File: config.mk
export PLATFORM = asap7
export DESIGN_NAME = asm_job_scheduler
export DESIGN_NICKNAME = d
export VERILOG_FILES = /design/src/rtl/asm_sched_pkg.sv /design/src/rtl/rr_arbiter.sv /design/src/rtl/asm_job_scheduler.sv
export SDC_FILE = /design/constraint.sdc
export NUM_CORES = 1
export LEC_CHECK = 0
export BUFFER_PORTS_ARGS = -buffer_cell BUFx2_ASAP7_75t_R
export CORE_ASPECT_RATIO = 1.4
export CORE_MARGIN = 2.5
export CORE_UTILIZATION = 49
export CORNER = TC
export DETAILED_ROUTE_END_ITERATION = 10
export PLACE_DENSITY = 0.88
export SLEW_MARGIN = 20
export SYNTH_ARGS = -nofsm -noshare
export SYNTH_HDL_FRONTEND = slang
export SYNTH_SLANG_ARGS = --single-unit
File: constraint.sdc
# times in ps, capacitances in fF
create_clock -name clk_i -period 440 [get_ports clk_i]
set_clock_uncertainty 10 [all_clocks]
set_input_delay 22 -clock clk_i [delete_from_list [all_inputs] [get_ports clk_i]]
set_output_delay 22 -clock clk_i [all_outputs]
set_load 2 [all_outputs]
File: src/rtl/asm_sched_pkg.sv
// Shared types for the sum-engine job scheduler: FSM state encoding and default datapath widths.
package asm_sched_pkg;

  localparam int unsigned DefNw = 32;
  localparam int unsigned DefSw = 64;

  typedef enum logic [2:0] {
    StIdle,
    StLaunch,
    StWait,
    StResp,
    StDrain
  } state_e;

endpackage

File: src/rtl/rr_arbiter.sv
// Combinational round-robin arbiter: first requester at or after ptr_i (wrapping) wins.
module rr_arbiter #(
  parameter  int unsigned NREQ = 4,
  localparam int unsigned IdW  = (NREQ > 1) ? $clog2(NREQ) : 1
) (
  input  logic [NREQ-1:0] req_i,
  input  logic [IdW-1:0]  ptr_i,
  output logic [NREQ-1:0] gnt_o,
  output logic [IdW-1:0]  idx_o,
  output logic            any_o
);

  logic [IdW-1:0] cand;

  always_comb begin
    gnt_o = '0;
    idx_o = '0;
    any_o = 1'b0;
    cand  = '0;
    for (int unsigned off = 0; off < NREQ; off++) begin
      cand = IdW'((32'(ptr_i) + off) % NREQ);
      if (!any_o && req_i[cand]) begin
        any_o       = 1'b1;
        idx_o       = cand;
        gnt_o[cand] = 1'b1;
      end
    end
  end

endmodule

File: src/rtl/asm_job_scheduler.sv
// Shares one sum-of-1..N engine among NREQ requesters: round-robin grant, launch, watchdog-guarded
// wait, tagged one-cycle response, then drain until the engine drops done.
module asm_job_scheduler
  import asm_sched_pkg::*;
#(
  parameter  int unsigned NREQ    = 4,
  parameter  int unsigned NW      = DefNw,
  parameter  int unsigned SW      = DefSw,
  parameter  int unsigned TIMEOUT = 4096,
  localparam int unsigned IdW     = (NREQ > 1) ? $clog2(NREQ) : 1,
  localparam int unsigned WdW     = $clog2(TIMEOUT)
) (
  input  logic             clk_i,
  input  logic             rst_i,
  input  logic [NREQ-1:0]  req_i,
  input  logic [NREQ*NW-1:0] req_n_i,
  output logic [NREQ-1:0]  gnt_o,
  output logic             rsp_valid_o,
  output logic [IdW-1:0]   rsp_id_o,
  output logic [SW-1:0]    rsp_sum_o,
  output logic             rsp_err_o,
  output logic             busy_o,
  output logic             eng_go_o,
  output logic [NW-1:0]    eng_n_o,
  input  logic             eng_done_i,
  input  logic [SW-1:0]    eng_sum_i
);

  state_e          state_q, state_d;
  logic [IdW-1:0]  ptr_q, ptr_d;
  logic [IdW-1:0]  id_q, id_d;
  logic [NW-1:0]   eng_n_q, eng_n_d;
  logic [NREQ-1:0] gnt_q, gnt_d;
  logic [WdW-1:0]  wd_q, wd_d;
  logic [IdW-1:0]  rsp_id_q, rsp_id_d;
  logic [SW-1:0]   rsp_sum_q, rsp_sum_d;
  logic            rsp_err_q, rsp_err_d;

  logic [NREQ-1:0] arb_gnt;
  logic [IdW-1:0]  arb_idx;
  logic            arb_any;
  logic [NW-1:0]   sel_n;

  rr_arbiter #(
    .NREQ (NREQ)
  ) u_arb (
    .req_i (req_i),
    .ptr_i (ptr_q),
    .gnt_o (arb_gnt),
    .idx_o (arb_idx),
    .any_o (arb_any)
  );

  always_comb begin
    sel_n = '0;
    for (int unsigned i = 0; i < NREQ; i++) begin
      if (arb_idx == IdW'(i)) sel_n = req_n_i[i*NW +: NW];
    end
  end

  always_comb begin
    state_d   = state_q;
    ptr_d     = ptr_q;
    id_d      = id_q;
    eng_n_d   = eng_n_q;
    gnt_d     = gnt_q;
    wd_d      = wd_q;
    rsp_id_d  = rsp_id_q;
    rsp_sum_d = rsp_sum_q;
    rsp_err_d = rsp_err_q;
    unique case (state_q)
      StIdle: begin
        if (arb_any) begin
          id_d    = arb_idx;
          eng_n_d = sel_n;
          gnt_d   = arb_gnt;
          state_d = StLaunch;
        end
      end
      StLaunch: begin
        wd_d    = '0;
        state_d = StWait;
      end
      StWait: begin
        // Done takes priority over a watchdog expiring in the same cycle.
        if (eng_done_i) begin
          rsp_id_d  = id_q;
          rsp_sum_d = eng_sum_i;
          rsp_err_d = 1'b0;
          state_d   = StResp;
        end else if (wd_q == WdW'(TIMEOUT - 1)) begin
          rsp_id_d  = id_q;
          rsp_sum_d = '0;
          rsp_err_d = 1'b1;
          state_d   = StResp;
        end else begin
          wd_d = wd_q + WdW'(1);
        end
      end
      StResp: begin
        gnt_d   = '0;
        ptr_d   = (id_q == IdW'(NREQ - 1)) ? '0 : id_q + IdW'(1);
        state_d = StDrain;
      end
      StDrain: begin
        // Hold off until the engine drops done so a stale level cannot end the next job.
        if (!eng_done_i) state_d = StIdle;
      end
      default: state_d = StIdle;
    endcase
  end

  always_ff @(posedge clk_i) begin
    if (rst_i) begin
      state_q   <= StIdle;
      ptr_q     <= '0;
      id_q      <= '0;
      eng_n_q   <= '0;
      gnt_q     <= '0;
      wd_q      <= '0;
      rsp_id_q  <= '0;
      rsp_sum_q <= '0;
      rsp_err_q <= 1'b0;
    end else begin
      state_q   <= state_d;
      ptr_q     <= ptr_d;
      id_q      <= id_d;
      eng_n_q   <= eng_n_d;
      gnt_q     <= gnt_d;
      wd_q      <= wd_d;
      rsp_id_q  <= rsp_id_d;
      rsp_sum_q <= rsp_sum_d;
      rsp_err_q <= rsp_err_d;
    end
  end

  assign gnt_o       = gnt_q;
  assign rsp_valid_o = (state_q == StResp);
  assign rsp_id_o    = rsp_id_q;
  assign rsp_sum_o   = rsp_sum_q;
  assign rsp_err_o   = rsp_err_q;
  assign busy_o      = (state_q != StIdle);
  assign eng_go_o    = (state_q == StLaunch);
  assign eng_n_o     = eng_n_q;

endmodule

Yosys cells after proc, flatten, opt, wreduce, memory -nomap -nowiden
Index checks and enable logic that the tools add are counted.
{ "totals": {"reg_bits": 122, "mem_bits_rw": 0, "out_inout_bits": 106, "rom_bits": 0, "input_bits": 199, "mem_count": 0, "latchBits": 0, "wordCells": 109} }
{ "op_classes": {"n_addsub": 5, "shifts": 0, "n_mul": 0, "n_reduce_logical": 21, "n_eq_ne": 14, "order_cmp": 8, "div_mod_pow": 0, "n_mux": 49, "n_bitwise": 3} }
{ "op_table": {"columns": ["operator", "count"], "rows": [
  ["32-bit 2-to-1 mux", 4],
  ["64-bit 2-to-1 mux", 2],
  ["12-bit 2-to-1 mux", 2],
  ["12-bit case mux with 2 select lines", 1],
  ["4-bit 2-to-1 mux", 5],
  ["3-bit case mux with 5 select lines", 1],
  ["1-bit 2-to-1 mux", 14],
  ["2-bit 2-to-1 mux", 7],
  ["12-bit by 1-bit adder with 12-bit output (second input constant)", 1],
  ["12-bit == test (second input constant)", 1],
  ["2-bit by 3-bit < comparator with 1-bit output (second input constant)", 4],
  ["3-bit 2-to-1 mux", 4],
  ["4-bit bitwise OR", 3],
  ["1-bit binary-select mux with 2-bit select", 4],
  ["1-bit demux with 2-bit select", 4],
  ["2-bit by 1-bit greater-or-equal comparator with 1-bit output (second input constant)", 4],
  ["2-bit inequality test (second input constant)", 4],
  ["4-bit case mux with 2 select lines", 1],
  ["1-bit logical AND", 7],
  ["2-bit == test (second input constant)", 3],
  ["3-bit by 2-bit == test with 1-bit output (second input constant)", 2],
  ["2-bit AND reduction", 3],
  ["3-bit AND reduction", 2],
  ["2-bit nonzero test", 3],
  ["other kinds (10)", 14]
]} }

Logic depth before layout (Yosys ltp)
{ "depth": {"word_depth": 17, "ltp_mapped": 9, "ltp_nobuf": 6} }

Hierarchy
Synthesis repeated with hierarchy kept, for this count alone.
{ "unflattened": {"hier_cells": 734, "hier_area_um2": 92.321} }
{ "by_module_without_submodules": {"columns": ["mod", "area_each_um2", "cells_per_inst", "instances", "seq_area_each_um2"], "rows": [
  ["asm_job_scheduler", 88.617, 701, 1, 35.575],
  ["rr_arbiter", 3.703, 33, 1, 0.000]
]} }

Least setup slack after synthesis
No wires, ideal clock.
{ "synth_path": {"kind": "register to register", "startpoint": "register wd_q[0]", "endpoint": "register wd_q[9]", "t_arrival_ps": 312.9, "period_less_slack_ps": 344.5, "setup_time_ps": 21.6, "path_stages_with_launch": 10, "n_path_buf": 3, "setup_slack_ps": 95.5, "t_required_ps": 408.4, "cell_sequence": "DFFHQNx1 > OR3x2 > OR5x1 > BUFx6f > OA211x2 > BUFx6f > OR2x2 > BUFx6f > AO21x1 > AOI21x1"} }
{ "synth_between": {"elab_chain_len": 4, "word_cells_on_any_way": 7, "cone_classes": "add/sub (1); eq/ne (2); mux (3); reduce/logical (1)"} }
{ "synth_lines": {"columns": ["element", "line", "rtl"], "rows": [
  ["start, declared", "asm_job_scheduler.sv:34", "logic [WdW-1:0] wd_q, wd_d;"],
  ["start signal, assigned", "asm_job_scheduler.sv:130", "wd_q <= wd_d;"],
  ["12-bit by 1-bit adder with 12-bit output", "asm_job_scheduler.sv:97", "wd_d = wd_q + WdW'(1);"],
  ["12-bit 2-to-1 mux", "asm_job_scheduler.sv:91", "end else if (wd_q == WdW'(TIMEOUT - 1)) begin"],
  ["12-bit 2-to-1 mux", "asm_job_scheduler.sv:86", "if (eng_done_i) begin"],
  ["12-bit case mux with 2 select lines", "asm_job_scheduler.sv:71", "unique case (state_q)"]
]} }
Parallel ways exist; a longest one is shown, timed or not. The select of a mux whose other input is x is not followed.
A chain may end at the register's enable or synchronous reset.

Worst setup path in the final report
{ "layout_path": {"startpoint": "register ptr_q[0]", "endpoint": "register eng_n_q[15], in the netlist eng_n_o[15]"} }
{ "layout_between": {"elab_chain_len": 17, "word_cells_on_any_way": 34, "cone_classes": "add/sub (3); eq/ne (3); mux (20); reduce/logical (8)"} }
{ "layout_lines": {"columns": ["element", "line", "rtl"], "rows": [
  ["start, declared", "asm_job_scheduler.sv:30", "logic [IdW-1:0] ptr_q, ptr_d;"],
  ["start signal, assigned", "asm_job_scheduler.sv:126", "ptr_q <= ptr_d;"],
  ["parallel branches: the longest is 17 deep, another holds 2-bit by 1-bit adder with 2-bit output", null, null],
  ["end signal, assigned", "asm_job_scheduler.sv:128", "eng_n_q <= eng_n_d;"],
  ["end, declared", "asm_job_scheduler.sv:32", "logic [NW-1:0] eng_n_q, eng_n_d;"]
]} }
Parallel ways; which one is timed is not known. The select of a mux whose other input is x is not followed.

==> flow_summary.yaml <==
run_status:
  status: "finished clean"
placement:
  hpwl_um: 2120
  place.gp.congestion: 0.539
  dpl_cell_area_um2: 107
  pre_cts_slack_ps: 86.6
  port_buffers: 304
  placedCellCount: 1034
clock_tree:
  tritoncts: "done"
  numCtsBuffers: 17
  cts-root-buf: "BUFx4"
  cts_resized: 0
  path_clk_slew_ps: 18
  cts_sinks: 122
  clock_latency_ps: 85
  postCtsSetupRepairBufs: 0
  clock_path_buffers: 2
  htree_levels: 4
timing:
  clock.fmax_mhz: 2560
  hold_viol_final: 0
  finalSetupViolations: 0
  period_needed_ps: 391
  drv_slew: 0
  timing.final.crit_share_pct: 88.8
  worst_slew_pin_slew_ps: 235
  relSlewSlack_pct: 26.5
  whs_ps: 1.25
  tns_ps: 0
  setup_ws_ps: 49.4
  rsz0062_at_grt: "false"
floorplanning:
  io_pins: 305
  initial_core_util_pct: 50.1
  rows: 57
  die_h_um: 20.6
  core_area_um2: 170
  die_w_um: 16.2
  die_area_um2: 333
drt:
  viasPerCell: 6.89
  dr.pass1.iters: 4
  wl_um: 3620
  wl_per_cell_um: 2.54
  final_antenna_net_count: 0
  vias: 9815
  remaining_drc_errors: 0
  drt_iter0_drc: 367
critical_path:
  worstPathRequired_ps: 498
  reg2reg_slack_ps: 49
  critPathKind: "reg -> reg"
  crit_fanout: 23
  cpMaxStageDelayCell: "DFFHQNx1"
  cp_common_cell: "BUFx2"
  endpoint_kind: "register"
  worstSetupStartpointType: "register"
  crit_chain: "INVx1 -> AND4x1 -> OR3x1 -> AND2x2 -> AO22x1 -> BUFx2 -> AO211x2 -> BUFx2"
  cp_slowest_stage_delay_ps: 70
  arrival_ps: 449
synth:
  synth_top_cell_by_area: "DFFHQNx1"
  syn_area_um2: 85.3
  synth_most_common_cell: "INVx1"
  synth_cell_types: 32
  synth-seq-cells: 122
  synth_top_area_share_pct: 41.7
  async_flop_share_pct: 0
  ys_seq_area_share_pct: 41.7
  ys_top_cells_by_area: "DFFHQNx1 42%, AO32x1 8.8%, INVx1 6.4%, AND2x2 6.1%, AND3x1 6.1%"
  synthTopCellsByCount: "124 x INVx1, 122 x DFFHQNx1, 64 x AO32x1"
  yosys_warnings: 1
  syn_nets: 861
  synthCells: 662
  avgSynthCellArea_um2: 0.129
  synthFlopType: "DFFHQNx1"
cells_and_area:
  layout-area-overhead-vs-synth_pct: 64.1
  fin_cells: 1425
  n_antenna_cell: 0
  final_nets: 1498
  fin_area_um2: 140
  finalCoreUtilization_pct: 82.2
  fillCellCount: 581
  drive_above_1_share_pct: 62.9
grt:
  grt_pass1_wl_um: 4700
  grt_pass1_vias: 8194
  gr-total-overflow: 0
  grt_util_all_layers_pct: 11.0
  grt_max_degree: 94
hold_path:
  hp-class: "in -> reg"
power_and_ir_drop:
  p_leak_nw: 134
  finalPower_mw: 1.14
  pwr_density_cell_nw_per_um2: 8150
  max-vdd-ir-drop_v: 0.00601
job:
  drv_cap: 0
-- power by group --
part	switching [mW]	leakage, nW	total (mW)	internal [mW]
logic	0.155	97.8	0.329	0.174
registers	0.0141	27.0	0.397	0.383
clock network	0.154	8.90	0.415	0.261
total	0.323	134	1.14	0.817
-- placed cells by master, fill, tap and decap left out, types with 2 or more instances in the layout --
| cell type | instances |
|---|---|
| OR2x2 | 3 |
| AO21x1 | 14 |
| OR3x1 | 11 |
| AOI21x1 | 8 |
| AO32x1 | 64 |
| OR4x1 | 9 |
| BUFx10 | 21 |
| AND2x2 | 59 |
| OA211x2 | 10 |
| AND4x1 | 2 |
| AND3x1 | 59 |
| NAND2x1 | 12 |
| OR5x1 | 2 |
| DFFHQNx1 | 122 |
| AO221x1 | 13 |
| BUFx3 | 6 |
| OA21x2 | 28 |
| INVx5 | 3 |
| INVx1 | 123 |
| BUFx24 | 2 |
| CKINVDCx5p33 | 2 |
| AO211x2 | 16 |
| OAI21x1 | 7 |
| AOI211x1 | 2 |
| BUFx2 | 664 |
| NOR2x1 | 3 |
| AO22x1 | 33 |
-- state kept, by name, summed over array words and instances (netlist names) --
signal,count
wd_q,12
state_q,3
rsp_id_o,2
gnt_o,4
rsp_sum_o,64
ptr_q,2
id_q,2
eng_n_o,32
rsp_err_o,1
-- critical path: cells and delay by family (launching register included) --
family	cells	cell delay, ps
compound gates	2	67
buf+inv	3	65
flops	1	70
simple gates	3	155
-- routing by layer --
metal	share of wire, %	wire length [µm]	GRT usage (%)
M4	17	610	7.20
M6	0	0	0
M7	0	0	0
M3	45	1640	20.7
M5	9.4	341	5.71
M2	28	1020	20.6
-- area by class of cell --
cell class / instances / area (µm²) / area share (%)
timing repair buffer: 671 / 49.1 / 35.1
multi-input combinational: 363 / 40.2 / 28.7
sequential: 122 / 35.6 / 25.4
inverter: 124 / 5.44 / 3.88
clock buffer: 24 / 5.26 / 3.76
tap: 114 / 3.32 / 2.37
clock inverter: 7 / 1.14 / 0.812
-- repair_timing --
action,4_1_cts,5_1_grt
setup endpoints to repair,0,0
hold buffers,216,144
endpoints found under the hold margin,110,63
-- logic make-up (layout without fill, tap and decap cells) --
group / after synthesis / after routing / share of synthesized area [%]
AOI/OAI and AO/OA: 198 / 198 / 29.6
xor gates and xnor gates: 2 / 2 / 0.376
buffers and inverters: 177 / 826 / 11.2
DFF: 122 / 122 / 41.7
and+or+nand+nor: 163 / 163 / 17.1
-- worst paths after layout --
path / startpoint / end / cells after the start
worst min-delay path: rst_i / state_q[2]$_SDFFE_PP0P_ / 5
worst max register to register: ptr_q[0]$_SDFFE_PP0P_ / eng_n_o[15]$_SDFFE_PP0P_ / 8
worst min register to register: wd_q[11]$_SDFFE_PP0P_ / wd_q[11]$_SDFFE_PP0P_ / 1
worst max-delay path: ptr_q[0]$_SDFFE_PP0P_ / eng_n_o[15]$_SDFFE_PP0P_ / 8
(Power assumes the default switching activity.)
